### config.mk
export PLATFORM = ihp-sg13g2
export DESIGN_NAME = hps_reset_req_ctrl
export DESIGN_NICKNAME = d
export VERILOG_FILES = /design/src/rtl/hps_rst_pkg.sv /design/src/rtl/hps_rst_debounce.sv /design/src/rtl/hps_reset_req_ctrl.sv
export SDC_FILE = /design/constraint.sdc
export NUM_CORES = 1
export LEC_CHECK = 0
export ABC_AREA = 1
export BUFFER_PORTS_ARGS = -buffer_cell sg13g2_buf_2
export CAP_MARGIN = 25
export CORE_MARGIN = 22
export CORE_UTILIZATION = 60
export CTS_CLUSTER_DIAMETER = 50
export DETAILED_ROUTE_END_ITERATION = 10
export PLACE_DENSITY = 0.8
export SLEW_MARGIN = 20
export SYNTH_ARGS = -nofsm -noshare
export SYNTH_HDL_FRONTEND = slang
export SYNTH_SLANG_ARGS = --single-unit
### constraint.sdc
create_clock -name clk_clk -period 2.28 [get_ports clk_clk]
set_clock_uncertainty 0.2 [all_clocks]
set_input_delay 0.114 -clock clk_clk [delete_from_list [all_inputs] [get_ports clk_clk]]
set_output_delay 0.114 -clock clk_clk [all_outputs]
set_load 0.01 [all_outputs]
### src/rtl/hps_rst_pkg.sv
// Shared types and the key priority encoder for the HPS reset-request controller.
package hps_rst_pkg;

    typedef enum logic [1:0] {
        ST_IDLE    = 2'd0,
        ST_ASSERT  = 2'd1,
        ST_HOLDOFF = 2'd2
    } state_e;

    typedef enum logic [2:0] {
        CAUSE_NONE  = 3'd0,
        CAUSE_COLD  = 3'd1,
        CAUSE_WARM  = 3'd2,
        CAUSE_DEBUG = 3'd3,
        CAUSE_WDOG  = 3'd4
    } cause_e;

    // Cold beats warm beats debug when presses land on the same cycle.
    function automatic cause_e prio_encode(input logic cold, input logic warm, input logic debug);
        if (cold)  return CAUSE_COLD;
        if (warm)  return CAUSE_WARM;
        if (debug) return CAUSE_DEBUG;
        return CAUSE_NONE;
    endfunction

endpackage

### src/rtl/hps_rst_debounce.sv
// One pushbutton: 2-flop synchroniser, debounce counter and registered press (1->0) pulse.
module hps_rst_debounce
    import hps_rst_pkg::*;
#(
    parameter int unsigned DEBOUNCE_CYCLES = 50000
) (
    input  logic i_clk,
    input  logic i_rst,
    input  logic i_key_n,
    output logic o_press
);

    localparam int unsigned CNT_W = (DEBOUNCE_CYCLES > 1) ? $clog2(DEBOUNCE_CYCLES) : 1;
    localparam logic [CNT_W-1:0] CNT_LAST = CNT_W'(DEBOUNCE_CYCLES - 1);

    logic [1:0]       r_sync;
    logic             r_deb;
    logic [CNT_W-1:0] r_cnt;
    logic             r_press;

    // Everything resets to the released level so reset exit never looks like a press.
    always_ff @(posedge i_clk or posedge i_rst) begin
        if (i_rst) begin
            r_sync  <= 2'b11;
            r_deb   <= 1'b1;
            r_cnt   <= '0;
            r_press <= 1'b0;
        end else begin
            r_sync  <= {r_sync[0], i_key_n};
            r_press <= 1'b0;
            if (r_sync[1] == r_deb) begin
                r_cnt <= '0;
            end else if (r_cnt == CNT_LAST) begin
                r_cnt   <= '0;
                r_deb   <= r_sync[1];
                r_press <= ~r_sync[1];
            end else begin
                r_cnt <= r_cnt + CNT_W'(1);
            end
        end
    end

    assign o_press = r_press;

endmodule

### src/rtl/hps_reset_req_ctrl.sv
// Debounces three reset keys and issues prioritised f2h reset-request pulses with hold-off.
// Optional heartbeat watchdog is built in when HPS_RST_WDOG_EN is defined.
module hps_reset_req_ctrl
    import hps_rst_pkg::*;
#(
    parameter int unsigned DEBOUNCE_CYCLES = 50000,
    parameter int unsigned PULSE_CYCLES    = 256,
    parameter int unsigned HOLDOFF_CYCLES  = 1024,
    parameter int unsigned WDOG_CYCLES     = 2**24
) (
    input  logic       clk_clk,
    input  logic       reset_reset,
    input  logic       key_cold_n,
    input  logic       key_warm_n,
    input  logic       key_debug_n,
    input  logic       heartbeat_i,
    output logic       f2h_cold_reset_req_n,
    output logic       f2h_warm_reset_req_n,
    output logic       f2h_debug_reset_req_n,
    output logic       busy,
    output logic [2:0] last_cause
);

    localparam int unsigned MAX_CYC = (PULSE_CYCLES > HOLDOFF_CYCLES) ? PULSE_CYCLES : HOLDOFF_CYCLES;
    localparam int unsigned CNT_W   = (MAX_CYC > 1) ? $clog2(MAX_CYC) : 1;
    localparam logic [CNT_W-1:0] PULSE_LOAD = CNT_W'(PULSE_CYCLES - 1);
    localparam logic [CNT_W-1:0] HOLD_LOAD  = CNT_W'(HOLDOFF_CYCLES - 1);

    logic w_press_cold;
    logic w_press_warm;
    logic w_press_debug;
    logic w_any_press;
    logic w_wdog_expire;

    state_e           r_state;
    state_e           w_state_d;
    logic [CNT_W-1:0] r_cnt;
    logic [CNT_W-1:0] w_cnt_d;
    cause_e           r_cause;
    cause_e           w_cause_d;

    logic r_cold_n;
    logic r_warm_n;
    logic r_debug_n;
    logic r_busy;
    logic w_cold_n_d;
    logic w_warm_n_d;
    logic w_debug_n_d;
    logic w_busy_d;

    hps_rst_debounce #(.DEBOUNCE_CYCLES(DEBOUNCE_CYCLES)) u_db_cold (
        .i_clk(clk_clk), .i_rst(reset_reset), .i_key_n(key_cold_n), .o_press(w_press_cold)
    );
    hps_rst_debounce #(.DEBOUNCE_CYCLES(DEBOUNCE_CYCLES)) u_db_warm (
        .i_clk(clk_clk), .i_rst(reset_reset), .i_key_n(key_warm_n), .o_press(w_press_warm)
    );
    hps_rst_debounce #(.DEBOUNCE_CYCLES(DEBOUNCE_CYCLES)) u_db_debug (
        .i_clk(clk_clk), .i_rst(reset_reset), .i_key_n(key_debug_n), .o_press(w_press_debug)
    );

    assign w_any_press = w_press_cold | w_press_warm | w_press_debug;

`ifdef HPS_RST_WDOG_EN
    localparam int unsigned WD_W = (WDOG_CYCLES > 1) ? $clog2(WDOG_CYCLES) : 1;
    localparam logic [WD_W-1:0] WD_LAST = WD_W'(WDOG_CYCLES - 1);

    logic [2:0]      r_hb_sync;
    logic [WD_W-1:0] r_wdog_cnt;
    logic            w_hb_edge;

    assign w_hb_edge     = r_hb_sync[1] ^ r_hb_sync[2];
    assign w_wdog_expire = (r_state == ST_IDLE) && (r_wdog_cnt == WD_LAST) && !w_hb_edge;

    // Watchdog only runs while idle; any heartbeat edge is a kick.
    always_ff @(posedge clk_clk or posedge reset_reset) begin
        if (reset_reset) begin
            r_hb_sync  <= '0;
            r_wdog_cnt <= '0;
        end else begin
            r_hb_sync <= {r_hb_sync[1:0], heartbeat_i};
            if ((r_state != ST_IDLE) || w_hb_edge || (r_wdog_cnt == WD_LAST)) begin
                r_wdog_cnt <= '0;
            end else begin
                r_wdog_cnt <= r_wdog_cnt + WD_W'(1);
            end
        end
    end
`else
    logic        w_unused_hb;
    logic [31:0] w_unused_wdog;
    assign w_unused_hb   = heartbeat_i;
    assign w_unused_wdog = 32'(WDOG_CYCLES);
    assign w_wdog_expire = 1'b0;
`endif

    always_ff @(posedge clk_clk or posedge reset_reset) begin
        if (reset_reset) begin
            r_state <= ST_IDLE;
            r_cnt   <= '0;
            r_cause <= CAUSE_NONE;
        end else begin
            r_state <= w_state_d;
            r_cnt   <= w_cnt_d;
            r_cause <= w_cause_d;
        end
    end

    // Next state; one shared down-counter times both the pulse and the hold-off.
    always_comb begin
        w_state_d = r_state;
        w_cnt_d   = r_cnt;
        w_cause_d = r_cause;
        case (r_state)
            ST_IDLE: begin
                if (w_any_press) begin
                    w_state_d = ST_ASSERT;
                    w_cnt_d   = PULSE_LOAD;
                    w_cause_d = prio_encode(w_press_cold, w_press_warm, w_press_debug);
                end else if (w_wdog_expire) begin
                    w_state_d = ST_ASSERT;
                    w_cnt_d   = PULSE_LOAD;
                    w_cause_d = CAUSE_WDOG;
                end
            end
            ST_ASSERT: begin
                if (w_press_cold && (r_cause != CAUSE_COLD)) begin
                    w_cnt_d   = PULSE_LOAD;
                    w_cause_d = CAUSE_COLD;
                end else if (r_cnt == '0) begin
                    w_state_d = ST_HOLDOFF;
                    w_cnt_d   = HOLD_LOAD;
                end else begin
                    w_cnt_d = r_cnt - CNT_W'(1);
                end
            end
            ST_HOLDOFF: begin
                if (r_cnt == '0) begin
                    w_state_d = ST_IDLE;
                end else begin
                    w_cnt_d = r_cnt - CNT_W'(1);
                end
            end
            default: begin
                w_state_d = ST_IDLE;
                w_cnt_d   = '0;
            end
        endcase
    end

    // Output decode from the next state so the request lines switch on the same edge as the FSM.
    always_comb begin
        w_cold_n_d  = 1'b1;
        w_warm_n_d  = 1'b1;
        w_debug_n_d = 1'b1;
        w_busy_d    = (w_state_d != ST_IDLE);
        if (w_state_d == ST_ASSERT) begin
            w_cold_n_d  = (w_cause_d != CAUSE_COLD);
            w_warm_n_d  = !((w_cause_d == CAUSE_WARM) || (w_cause_d == CAUSE_WDOG));
            w_debug_n_d = (w_cause_d != CAUSE_DEBUG);
        end
    end

    always_ff @(posedge clk_clk or posedge reset_reset) begin
        if (reset_reset) begin
            r_cold_n  <= 1'b1;
            r_warm_n  <= 1'b1;
            r_debug_n <= 1'b1;
            r_busy    <= 1'b0;
        end else begin
            r_cold_n  <= w_cold_n_d;
            r_warm_n  <= w_warm_n_d;
            r_debug_n <= w_debug_n_d;
            r_busy    <= w_busy_d;
        end
    end

    assign f2h_cold_reset_req_n  = r_cold_n;
    assign f2h_warm_reset_req_n  = r_warm_n;
    assign f2h_debug_reset_req_n = r_debug_n;
    assign busy                  = r_busy;
    assign last_cause            = r_cause;

endmodule

==> metrics.cfg, run 1 <==
[run_status]
status=finished with violations
failed_checks=fanout limit

[sta]
setup_viol_count_final=0
fmax_mhz=537
hold_violations=0
whs_ns=0.0467
worst_pin_slew_ns=0.243
drv_fanout=1
slew_violations=0
period_needed_ns=1.86
slew_headroom_pct=90.3
tns_ns=0
grt_setup_unrepaired=no
fin_crit_sh_pct=81.7

[final_layout]
final_cells=462
final_nets=469
area_growth_pct=10.8
antenna_cells=0
fin_util_pct=68.9
drive_gt1_share_pct=12.3

[yosys]
syn_inst=410
synthDistinctLibCells=23
synth_compound_area_share_pct=6.37
avgSynthCellArea_um2=16.2
syn_nets=416
netlist_area_um2=6640
synth_top_area_share_pct=58.3
synth_ff_type=dfrbpq_1
ys_ff_latch=79
yosysTopAreaCell=dfrbpq_1
synthMuxAreaShare_pct=0
ys_warn_count=1
synth_xor_area_share_pct=1.31
synth_comb_area_leader=simple AND/OR/NAND/NOR gates
synth-simple-area-share_pct=28.3
synth_area_leaders=dfrbpq_1, nor2_1, nor3_1
ys_seq_area_share_pct=58.3

[worst_setup_path]
endpoint_kind=register
reg2reg_depth=15
cp-start-kind=register
r2r_setup_slack_ns=0.42
crit_type=reg2reg
arrival_ns=1.87
r2r_start=r_cnt[1]
required_ns=2.29
reg2reg_to=r_cnt[4]
crit_fanout=8

[grt]
grt_first_pass_wirelength_um=15500
grt_max_degree=17
antenna_found_initial=0
first_global_vias=2793
overflow=0
grt_usage_pct=6.07

[power]
switchingPower_w=0.000379
p_leak_nw=245
swShare_pct=13.5
power_frac_clock_pct=30.9
p_int_w=0.00243
vdd_drop_max_v=0.00424
pwr-share-seq_pct=67.3
powerDensity_nw_per_um2=382
pwr-share-comb_pct=1.8
total_power_w=0.00281

[clock_tree]
cts.reportedPaths.clkPinSlew_ns=0.03
clk_latency_ns=0.33
numCtsBuffers=17
clk_path_buf_depth=2
cts_sinks=79
cts_resized=0
cts_setup_buffers=0
cts_tree=built
htreeDepth=4
cts_root_buf=buf_4

[floorplan]
die_area_um2=22300
rows=27
tapCellCount=0
die_x_um=149
fp.dieH_um=149
coreArea_um2=10700
ioPinCount=13
start_util_pct=62.2

[route]
routedWlPerCell_um=19.2
viasPerCell=5.94
vias=2744
drc=0
drt_first_pass_iters=4
ant_nets=0
drtIter0Drc=155
wl_um=8870

[flow_run]
maxCapViolations=0

[placed_design]
placedCellCount=437
placement.io_buffers=11
dp_hpwl_um=6630
gp_congestion=0.463

[worst_hold_path]
worstHoldStart=key_debug_n
hold_depth=3
hp-class=in2reg
hold_end=u_db_debug.r_sync[0]

-- kinds of logic (layout without fill, tap and decap cells) --
family,count (synthesis),in the layout
simple gates,214,214
xor+xnor,6,6
flops,79,79
buf+inv,66,118
compound gates,45,45
-- worst max-delay path: stages, from the launching register on --
cell and delay, ns:
dfrbpq_1 0.20, nor2_2 0.10, nand2b_2 0.09, nor2_2 0.08
nand2b_2 0.07, nor2_2 0.09, nand2b_2 0.09, nor2_2 0.08
nand2b_2 0.08, nor2_2 0.08, nand3_1 0.09, nand2_2 0.08
buf_2 0.14, buf_1 0.15, nand2_1 0.07, o21ai_1 0.04
-- placed cells by master (no fill, tap or decap) --
cell and instances:
a21o_1 3, a21oi_1 14, a22oi_1 2, and2_1 7
buf_1 14, buf_2 14, buf_4 1, buf_8 16
dfrbpq_1 79, dlygate4sd3_1 7, inv_1 66, nand2_1 50
nand2_2 7, nand2b_1 4, nand2b_2 4, nand3_1 13
nand3b_1 3, nand4_1 5, nor2_1 57, nor2_2 6
nor2b_1 4, nor3_1 43, nor3_2 9, nor4_1 2
o21ai_1 26, xnor2_1 2, xor2_1 4
-- state kept, by name, indices dropped and copies added (netlist names) --
| name | cells |
|---|---|
| u_db_warm.o_press | 1 |
| u_db_cold.r_sync | 2 |
| f2h_warm_reset_req_n | 1 |
| u_db_cold.r_deb | 1 |
| f2h_debug_reset_req_n | 1 |
| busy | 1 |
| u_db_debug.r_cnt | 16 |
| u_db_cold.o_press | 1 |
| last_cause | 3 |
| r_cnt | 10 |
| f2h_cold_reset_req_n | 1 |
| u_db_debug.r_sync | 2 |
| r_state | 2 |
| u_db_debug.r_deb | 1 |
| u_db_warm.r_deb | 1 |
| u_db_warm.r_sync | 2 |
| u_db_warm.r_cnt | 16 |
| u_db_cold.r_cnt | 16 |
| u_db_debug.o_press | 1 |
-- how the worst max path moves through the flow --
stage	startpoint	to	slack, ns	depth (start not counted)
2_1_floorplan	reset_reset	busy	0.39	1
3_3_place_gp	r_cnt[1]	r_cnt[4]	0.54	15
3_5_place_dp	r_cnt[1]	r_cnt[4]	0.44	15
4_1_cts	r_cnt[1]	r_cnt[5]	0.43	15
5_1_grt	r_cnt[1]	r_cnt[5]	0.22	15
6_report	r_cnt[1]	r_cnt[4]	0.42	15
-- cell usage after synthesis (5+ instances only) --
cell      instances
nor2_1           57
nor3_1           43
nand3_1          13
nor2_2            6
nand2_2           7
inv_1            65
nand2_1          50
nand4_1           5
o21ai_1          26
a21oi_1          14
and2_1            7
nor3_2            9
dfrbpq_1         79
-- timing repair --
item,4_1_cts,5_1_grt
hold buffers,7,0
endpoints found under the setup margin,0,0
hold endpoints to repair,9,0
-- per-stage QoR --
stage	instance area, µm²	worst slack, ns
2_1_floorplan	6640	0.387
3_3_place_gp	6840	0.545
3_5_place_dp	6840	0.436
4_1_cts	7360	0.431
5_1_grt	7360	0.220
6_report	7360	0.416
-- power groups by stage --
stage	registers, W	logic (W)	clock network [W]
5_1_grt	0.00189	0.0000583	0.000938
3_3_place_gp	0.00191	0.0000437	0
2_1_floorplan	0.00191	0.0000286	0
6_report	0.00189	0.0000519	0.000869
4_1_cts	0.00189	0.0000527	0.000892
3_5_place_dp	0.00191	0.0000453	0
-- layout make-up --
type | count | area [µm²]
flip-flops and latches | 79 | 3870
fillers | 513 | 3320
multi-input cells | 265 | 2390
clock buffers | 17 | 392
inverters | 65 | 354
repair buffers | 35 | 343
clock inverters | 1 | 5.44
-- routing by layer --
layer / GRT usage (%) / wire [µm] / vias to the layer above
Metal1: - / - / 1492
Metal2: 16.1 / 4940 / 1205
Metal3: 9.03 / 3700 / 47
Metal4: 0 / 232 / 0
Metal5: 0 / 0 / -
Power figures use the tool's default switching activity.
==> run 2, diff against run 1 <==
- CORE_UTILIZATION: 60 -> 54
- PLACE_DENSITY: 0.8 -> 0.76
- clock period: 2.28 -> 1.7 ns (I/O delays scaled with it)
==> metrics.cfg, run 2 (synthesis results as in run 1) <==
[grt]
grt_usage_pct=5.61  ; was 6.07%
antenna_found_initial=0  ; unchanged
grt_first_pass_wirelength_um=15500  ; about the same
first_global_vias=2681  ; was 2793
grt_max_degree=17  ; unchanged
overflow=0  ; unchanged

[final_layout]
area_growth_pct=19.2  ; was 10.8%
antenna_cells=0  ; unchanged
final_common_cell=dfrbpq_1  ; unchanged
final_cells=525  ; was 462
final_cell_mix=dfrbpq_1, buf_1, inv_1  ; was dfrbpq_1, inv_1, nor2_1
seq_area_um2=3880  ; was 3870 µm²
drive_gt1_share_pct=13.9  ; was 12.3%
multi_input_area_um2=2420  ; was 2390 µm²
reg_top3=u_db_cold.r_cnt x16, u_db_debug.r_cnt x16, u_db_warm.r_cnt x16  ; unchanged
fillers=558  ; was 513
fin_util_pct=65.4  ; was 68.9%
final_nets=532  ; was 469

[route]
drt_first_pass_iters=4  ; unchanged
wl_um=10000  ; was 8870 µm
drc=0  ; unchanged
ant_nets=0  ; unchanged
routedWlPerCell_um=19.1  ; was 19.2 µm
drtIter0Drc=168  ; was 155
vias=2980  ; was 2744
viasPerCell=5.68  ; was 5.94

[sta]
slew_headroom_pct=89.7  ; was 90.3%
fmax_mhz=608  ; was 537 MHz
grt_setup_unrepaired=yes  ; was no
period_needed_ns=1.65  ; was 1.86 ns
drv_fanout=1  ; unchanged
slew_violations=0  ; unchanged
fin_crit_sh_pct=96.8  ; was 81.7%
hold_violations=0  ; unchanged
setup_viol_count_final=0  ; unchanged
worst_pin_slew_ns=0.259  ; was 0.243 ns
whs_ns=0.0349  ; was 0.0467 ns

[floorplan]
die_x_um=155  ; was 149 µm
coreArea_um2=12100  ; was 10700 µm²
die_area_um2=24000  ; was 22300 µm²
tapCellCount=0  ; unchanged
ioPinCount=13  ; unchanged
start_util_pct=54.9  ; was 62.2%
fp.dieH_um=155  ; was 149 µm
rows=29  ; was 27

[power]
power_frac_clock_pct=30.6  ; was 30.9%
vdd_drop_max_v=0.00508  ; was 0.00424 V
pwr-share-comb_pct=2.0  ; was 1.8%
p_leak_nw=313  ; was 245 nW
pwr-share-seq_pct=67.4  ; was 67.3%
switchingPower_w=0.000501  ; was 0.000379 W
swShare_pct=13.3  ; was 13.5%
p_int_w=0.00327  ; was 0.00243 W
powerDensity_nw_per_um2=477  ; was 382 nW/µm²

[worst_hold_path]
hp-class=in2reg  ; unchanged
hold_depth=3  ; unchanged

[clock_tree]
cts_tree=built  ; unchanged
cts.reportedPaths.clkPinSlew_ns=0.03  ; about the same
clk_path_buf_depth=2  ; unchanged
clk_latency_ns=0.33  ; about the same
numCtsBuffers=17  ; unchanged
htreeDepth=4  ; unchanged
cts_root_buf=buf_4  ; unchanged
cts_sinks=79  ; unchanged

[worst_setup_path]
endpoint_kind=register  ; unchanged
cp-start-kind=register  ; unchanged
crit_type=reg2reg  ; unchanged
reg2reg_depth=14  ; was 15
arrival_ns=1.64  ; was 1.87 ns
crit_fanout=6  ; was 8
required_ns=1.70  ; was 2.29 ns

[placed_design]
placement.io_buffers=11  ; unchanged
placedCellCount=443  ; was 437
gp_congestion=0.460  ; was 0.463
dp_hpwl_um=6650  ; was 6630 µm

[run_status]
failed_checks=fanout limit  ; unchanged
status=finished with violations  ; unchanged

[flow_run]
maxCapViolations=0  ; unchanged

## run 2: changes by cell type in the layout (fill, tap and decap cells not counted), moves of 4 or more
cell / previous run / this run
buf_1: 14 / 71
nand2_1: 50 / 44
nand2_2: 7 / 13
dfrbpq_1: 79 / 75
dfrbpq_2: 0 / 4
## run 2: final cells by class
cell class,count,share of cell area (%)
Multi-Input combinational cell,265,30.6
Clock buffer,17,4.95
Timing Repair Buffer,98,10.9
Inverter,65,4.50
Clock inverter,1,0.0688
Sequential cell,79,49.0
## run 2: stage by stage
stage / worst slack (ns) / total power, W / cell area (µm²) / setup TNS [ns]
2_1_floorplan: 0.226 / 0.00260 / 6640 / 0
3_3_place_gp: 0.131 / 0.00262 / 6920 / 0
3_5_place_dp: 0.0795 / 0.00263 / 6920 / 0
4_1_cts: 0.0524 / 0.00380 / 7430 / 0
5_1_grt: -0.0860 / 0.00387 / 7910 / -0.706
6_report: 0.0541 / 0.00377 / 7910 / 0
## run 2: path summary, 6_finish.rpt
| path | from | end | slack (ns) |
|---|---|---|---|
| min in group asynchronous | reset_reset | u_db_debug.r_sync[0] | 0.20 |
| max in group asynchronous | reset_reset | u_db_debug.r_cnt[7] | 0.63 |
| min reg2reg | u_db_debug.r_cnt[0] | u_db_debug.r_cnt[0] | 0.06 |
| min | key_warm_n | u_db_warm.r_sync[0] | 0.03 |
| max reg2reg | r_cnt[0] | r_cnt[1] | 0.05 |
| max | r_cnt[0] | r_cnt[1] | 0.05 |
## run 2: per-layer routing
layer | routed length, µm | GRT usage [%]
Metal3 | 3810 | 7.70
Metal2 | 5850 | 15.5
Metal5 | 49 | 0
Metal4 | 335 | 0.212
## run 2: what timing repair did
item                                    CTS  global route
setup buffers                             0            56
hold endpoints to repair                 20             2
resized for setup                         0            11
hold buffers                              7             2
endpoints found under the setup margin    0            18
## run 2: worst max-delay path, cell delays in order (launching register included)
cell and delay [ns]:
dfrbpq_2 0.20, nor2_2 0.08, nand2b_2 0.07, nor2_2 0.08, nand2b_2 0.07, nor2_2 0.10
nand2b_2 0.07, nor2_2 0.08, nand2b_2 0.07, nor2_2 0.09, nand3_1 0.10, nand2_2 0.10
buf_1 0.10, nand2_2 0.04, o21ai_1 0.04
## run 2: power groups by stage
stage          sequential [W]  combinational [W]  clock, W
2_1_floorplan         0.00256          0.0000384         0
3_3_place_gp          0.00256          0.0000609         0
3_5_place_dp          0.00256          0.0000629         0
4_1_cts               0.00254          0.0000732   0.00119
5_1_grt               0.00254          0.0000839   0.00125
6_report              0.00254          0.0000756   0.00115
==> run 3, diff against run 2 <==
- CORE_MARGIN: 22 -> 35
- CTS_BUF_LIST: unset -> sg13g2_buf_16
==> metrics.cfg, run 3 (synthesis results as in run 1) <==
[power]
total_power_w=0.00463  ; was 0.00377 W
powerDensity_nw_per_um2=581  ; was 477 nW/µm²
p_leak_nw=286  ; was 313 nW
vdd_drop_max_v=0.00671  ; was 0.00508 V

[sta]
fmax_mhz=619  ; was 608 MHz
fin_crit_sh_pct=95.0  ; was 96.8%
slew_violations=0  ; unchanged
grt_setup_unrepaired=yes  ; unchanged
period_needed_ns=1.62  ; was 1.65 ns
setup_viol_count_final=0  ; unchanged
slew_headroom_pct=89.5  ; was 89.7%
worst_pin_slew_ns=0.262  ; was 0.259 ns
hold_violations=0  ; unchanged
drv_fanout=1  ; unchanged
setup_ws_ns=0.0847  ; was 0.0541 ns

[worst_hold_path]
hold_depth=0  ; was 3
hp-class=reg2reg  ; was in2reg

[final_layout]
area_growth_pct=20.0  ; was 19.2%
final_common_cell=dfrbpq_1  ; unchanged
reg_top3=u_db_cold.r_cnt x16, u_db_debug.r_cnt x16, u_db_warm.r_cnt x16  ; unchanged
fin_util_pct=68.2  ; was 65.4%
drive_gt1_share_pct=13.1  ; was 13.9%
fillers=542  ; was 558
final_nets=496  ; was 532
final_cell_mix=dfrbpq_1, inv_1, nor2_1  ; was dfrbpq_1, buf_1, inv_1
antenna_cells=0  ; unchanged

[flow_run]
maxCapViolations=0  ; unchanged

[grt]
antenna_found_initial=0  ; unchanged
busiest_layer=Metal2  ; unchanged
grt_first_pass_wirelength_um=15800  ; was 15500 µm
grt_usage_pct=4.04  ; was 5.61%
overflow=0  ; unchanged
metal4_usage_pct=0  ; was 0.212%
grt_use_metal3_pct=6.07  ; was 7.70%
grt_max_degree=17  ; unchanged
grt_use_metal2_pct=10.6  ; was 15.5%
first_global_vias=2781  ; was 2681

[worst_setup_path]
crit_path_cell_trace=nor2_2, nand2b_2, nor2_2, nand2b_2, nor2_2, nand2b_2, nor2_2, nand2b_2, nor2_2, buf_1, o21ai_1, nand2_1, nand2_1, nand2_1, nor2_1  ; was nor2_2, nand2b_2, nor2_2, nand2b_2, nor2_2, nand2b_2, nor2_2, nand2b_2, nor2_2, nand3_1, nand2_2, buf_1, nand2_2, o21ai_1
required_ns=1.59  ; was 1.70 ns
cp-start-kind=register  ; unchanged
path_common_cell=nor2_2  ; unchanged
critPathTopFamily=simple AND/OR/NAND/NOR gates  ; unchanged
endpoint_kind=register  ; unchanged
crit_type=reg2reg  ; unchanged
crit_path_top_delay_cell=dfrbpq_2  ; unchanged
reg2reg_depth=15  ; was 14
slowest_delay_ns=0.19  ; was 0.20 ns
arrival_ns=1.51  ; was 1.64 ns
crit_fanout=4  ; was 6
cp.depth=15  ; was 14
crit_buf_inv=1  ; unchanged

[route]
vias=2779  ; was 2980
drc=0  ; unchanged
metal3WireLength_um=3800  ; was 3810 µm
wl_metal2_um=5680  ; was 5850 µm
wl_um=9600  ; was 10000 µm
drt_first_pass_iters=4  ; unchanged
route.metal4.wl_um=126  ; was 335 µm
viasPerCell=5.68  ; about the same
drtIter0Drc=229  ; was 168
routedWlPerCell_um=19.6  ; was 19.1 µm
ant_nets=0  ; unchanged

[clock_tree]
clk_latency_ns=0.22  ; was 0.33 ns
clk_path_buf_depth=2  ; unchanged
cts.reportedPaths.clkPinSlew_ns=0.02  ; was 0.03 ns
cts_root_buf=buf_16  ; was buf_4
numCtsBuffers=17  ; unchanged
cts_tree=built  ; unchanged
htreeDepth=4  ; unchanged
cts_sinks=79  ; unchanged

[floorplan]
die_area_um2=32700  ; was 24000 µm²
start_util_pct=56.8  ; was 54.9%
fp.dieH_um=181  ; was 155 µm
rows=28  ; was 29
tapCellCount=0  ; unchanged
die_x_um=181  ; was 155 µm
ioPinCount=13  ; unchanged
coreArea_um2=11700  ; was 12100 µm²

[placed_design]
placement.io_buffers=11  ; unchanged
pre_cts_slack_ns=0.0679  ; was 0.0795 ns
dp_hpwl_um=6750  ; was 6650 µm
gp_congestion=0.475  ; was 0.460

[run_status]
failed_checks=fanout limit  ; unchanged
status=finished with violations  ; unchanged

-- run 3: stage by stage --
step                setup TNS [ns]  cells  hold WS, ns  area, µm²
global route                -0.304    489      0.00564       7970
detailed placement               0    444      -0.0152       6910
floorplan                        0    410      -0.0642       6640
CTS                              0    468      0.00519       7780
finish                           0    489     0.000736       7970
global placement                 0    444      -0.0157       6910
-- run 3: worst register-to-register path, stage delays in order, from the launching register on --
cell and delay [ns]:
dfrbpq_2 0.19, nor2_2 0.07, nand2b_2 0.07, nor2_2 0.08
nand2b_2 0.07, nor2_2 0.08, nand2b_2 0.09, nor2_2 0.09
nand2b_2 0.07, nor2_2 0.08, buf_1 0.09, o21ai_1 0.07
nand2_1 0.08, nand2_1 0.07, nand2_1 0.05, nor2_1 0.04
-- run 3: power breakdown --
part | switching, W | total, W | internal (W)
logic | 0.0000464 | 0.0000698 | 0.0000234
registers | 0.00000808 | 0.00254 | 0.00254
clock network | 0.000575 | 0.00202 | 0.00144
-- run 3: layout make-up --
class                      count  area (µm²)  area share, %
sequential                    79        3880           48.6
inverter                      65         356           4.46
multi-input combinational    265        2400           30.1
clock buffer                  17         771           9.68
timing repair buffer          62         559           7.01
clock inverter                 1        5.44         0.0683
-- run 3: timing repair --
| action | 4_1_cts | 5_1_grt |
|---|---|---|
| setup buffers | 0 | 21 |
| resized for setup | 0 | 8 |
| endpoints found under the hold margin | 8 | 0 |
| endpoints found under the setup margin | 0 | 13 |
| hold buffers | 6 | 0 |
-- run 3: worst paths after layout --
kind | from | to | slack (ns)
max in group asynchronous | reset_reset | u_db_warm.r_cnt[11] | 0.48
min in group asynchronous | reset_reset | u_db_cold.o_press | 0.30
worst max-delay path | r_cnt[0] | f2h_cold_reset_req_n | 0.08
worst min-delay path | u_db_debug.r_sync[0] | u_db_debug.r_sync[1] | 0.0007
worst min register to register | u_db_debug.r_sync[0] | u_db_debug.r_sync[1] | 0.0007
worst max register to register | r_cnt[0] | f2h_cold_reset_req_n | 0.08
-- run 3: routing by layer --
metal | share of wire (%) | vias up
Metal2 | 59 | 1198
Metal3 | 40 | 32
Metal4 | 1.3 | 0
Metal1 | - | 1549
Metal5 | 0 | -
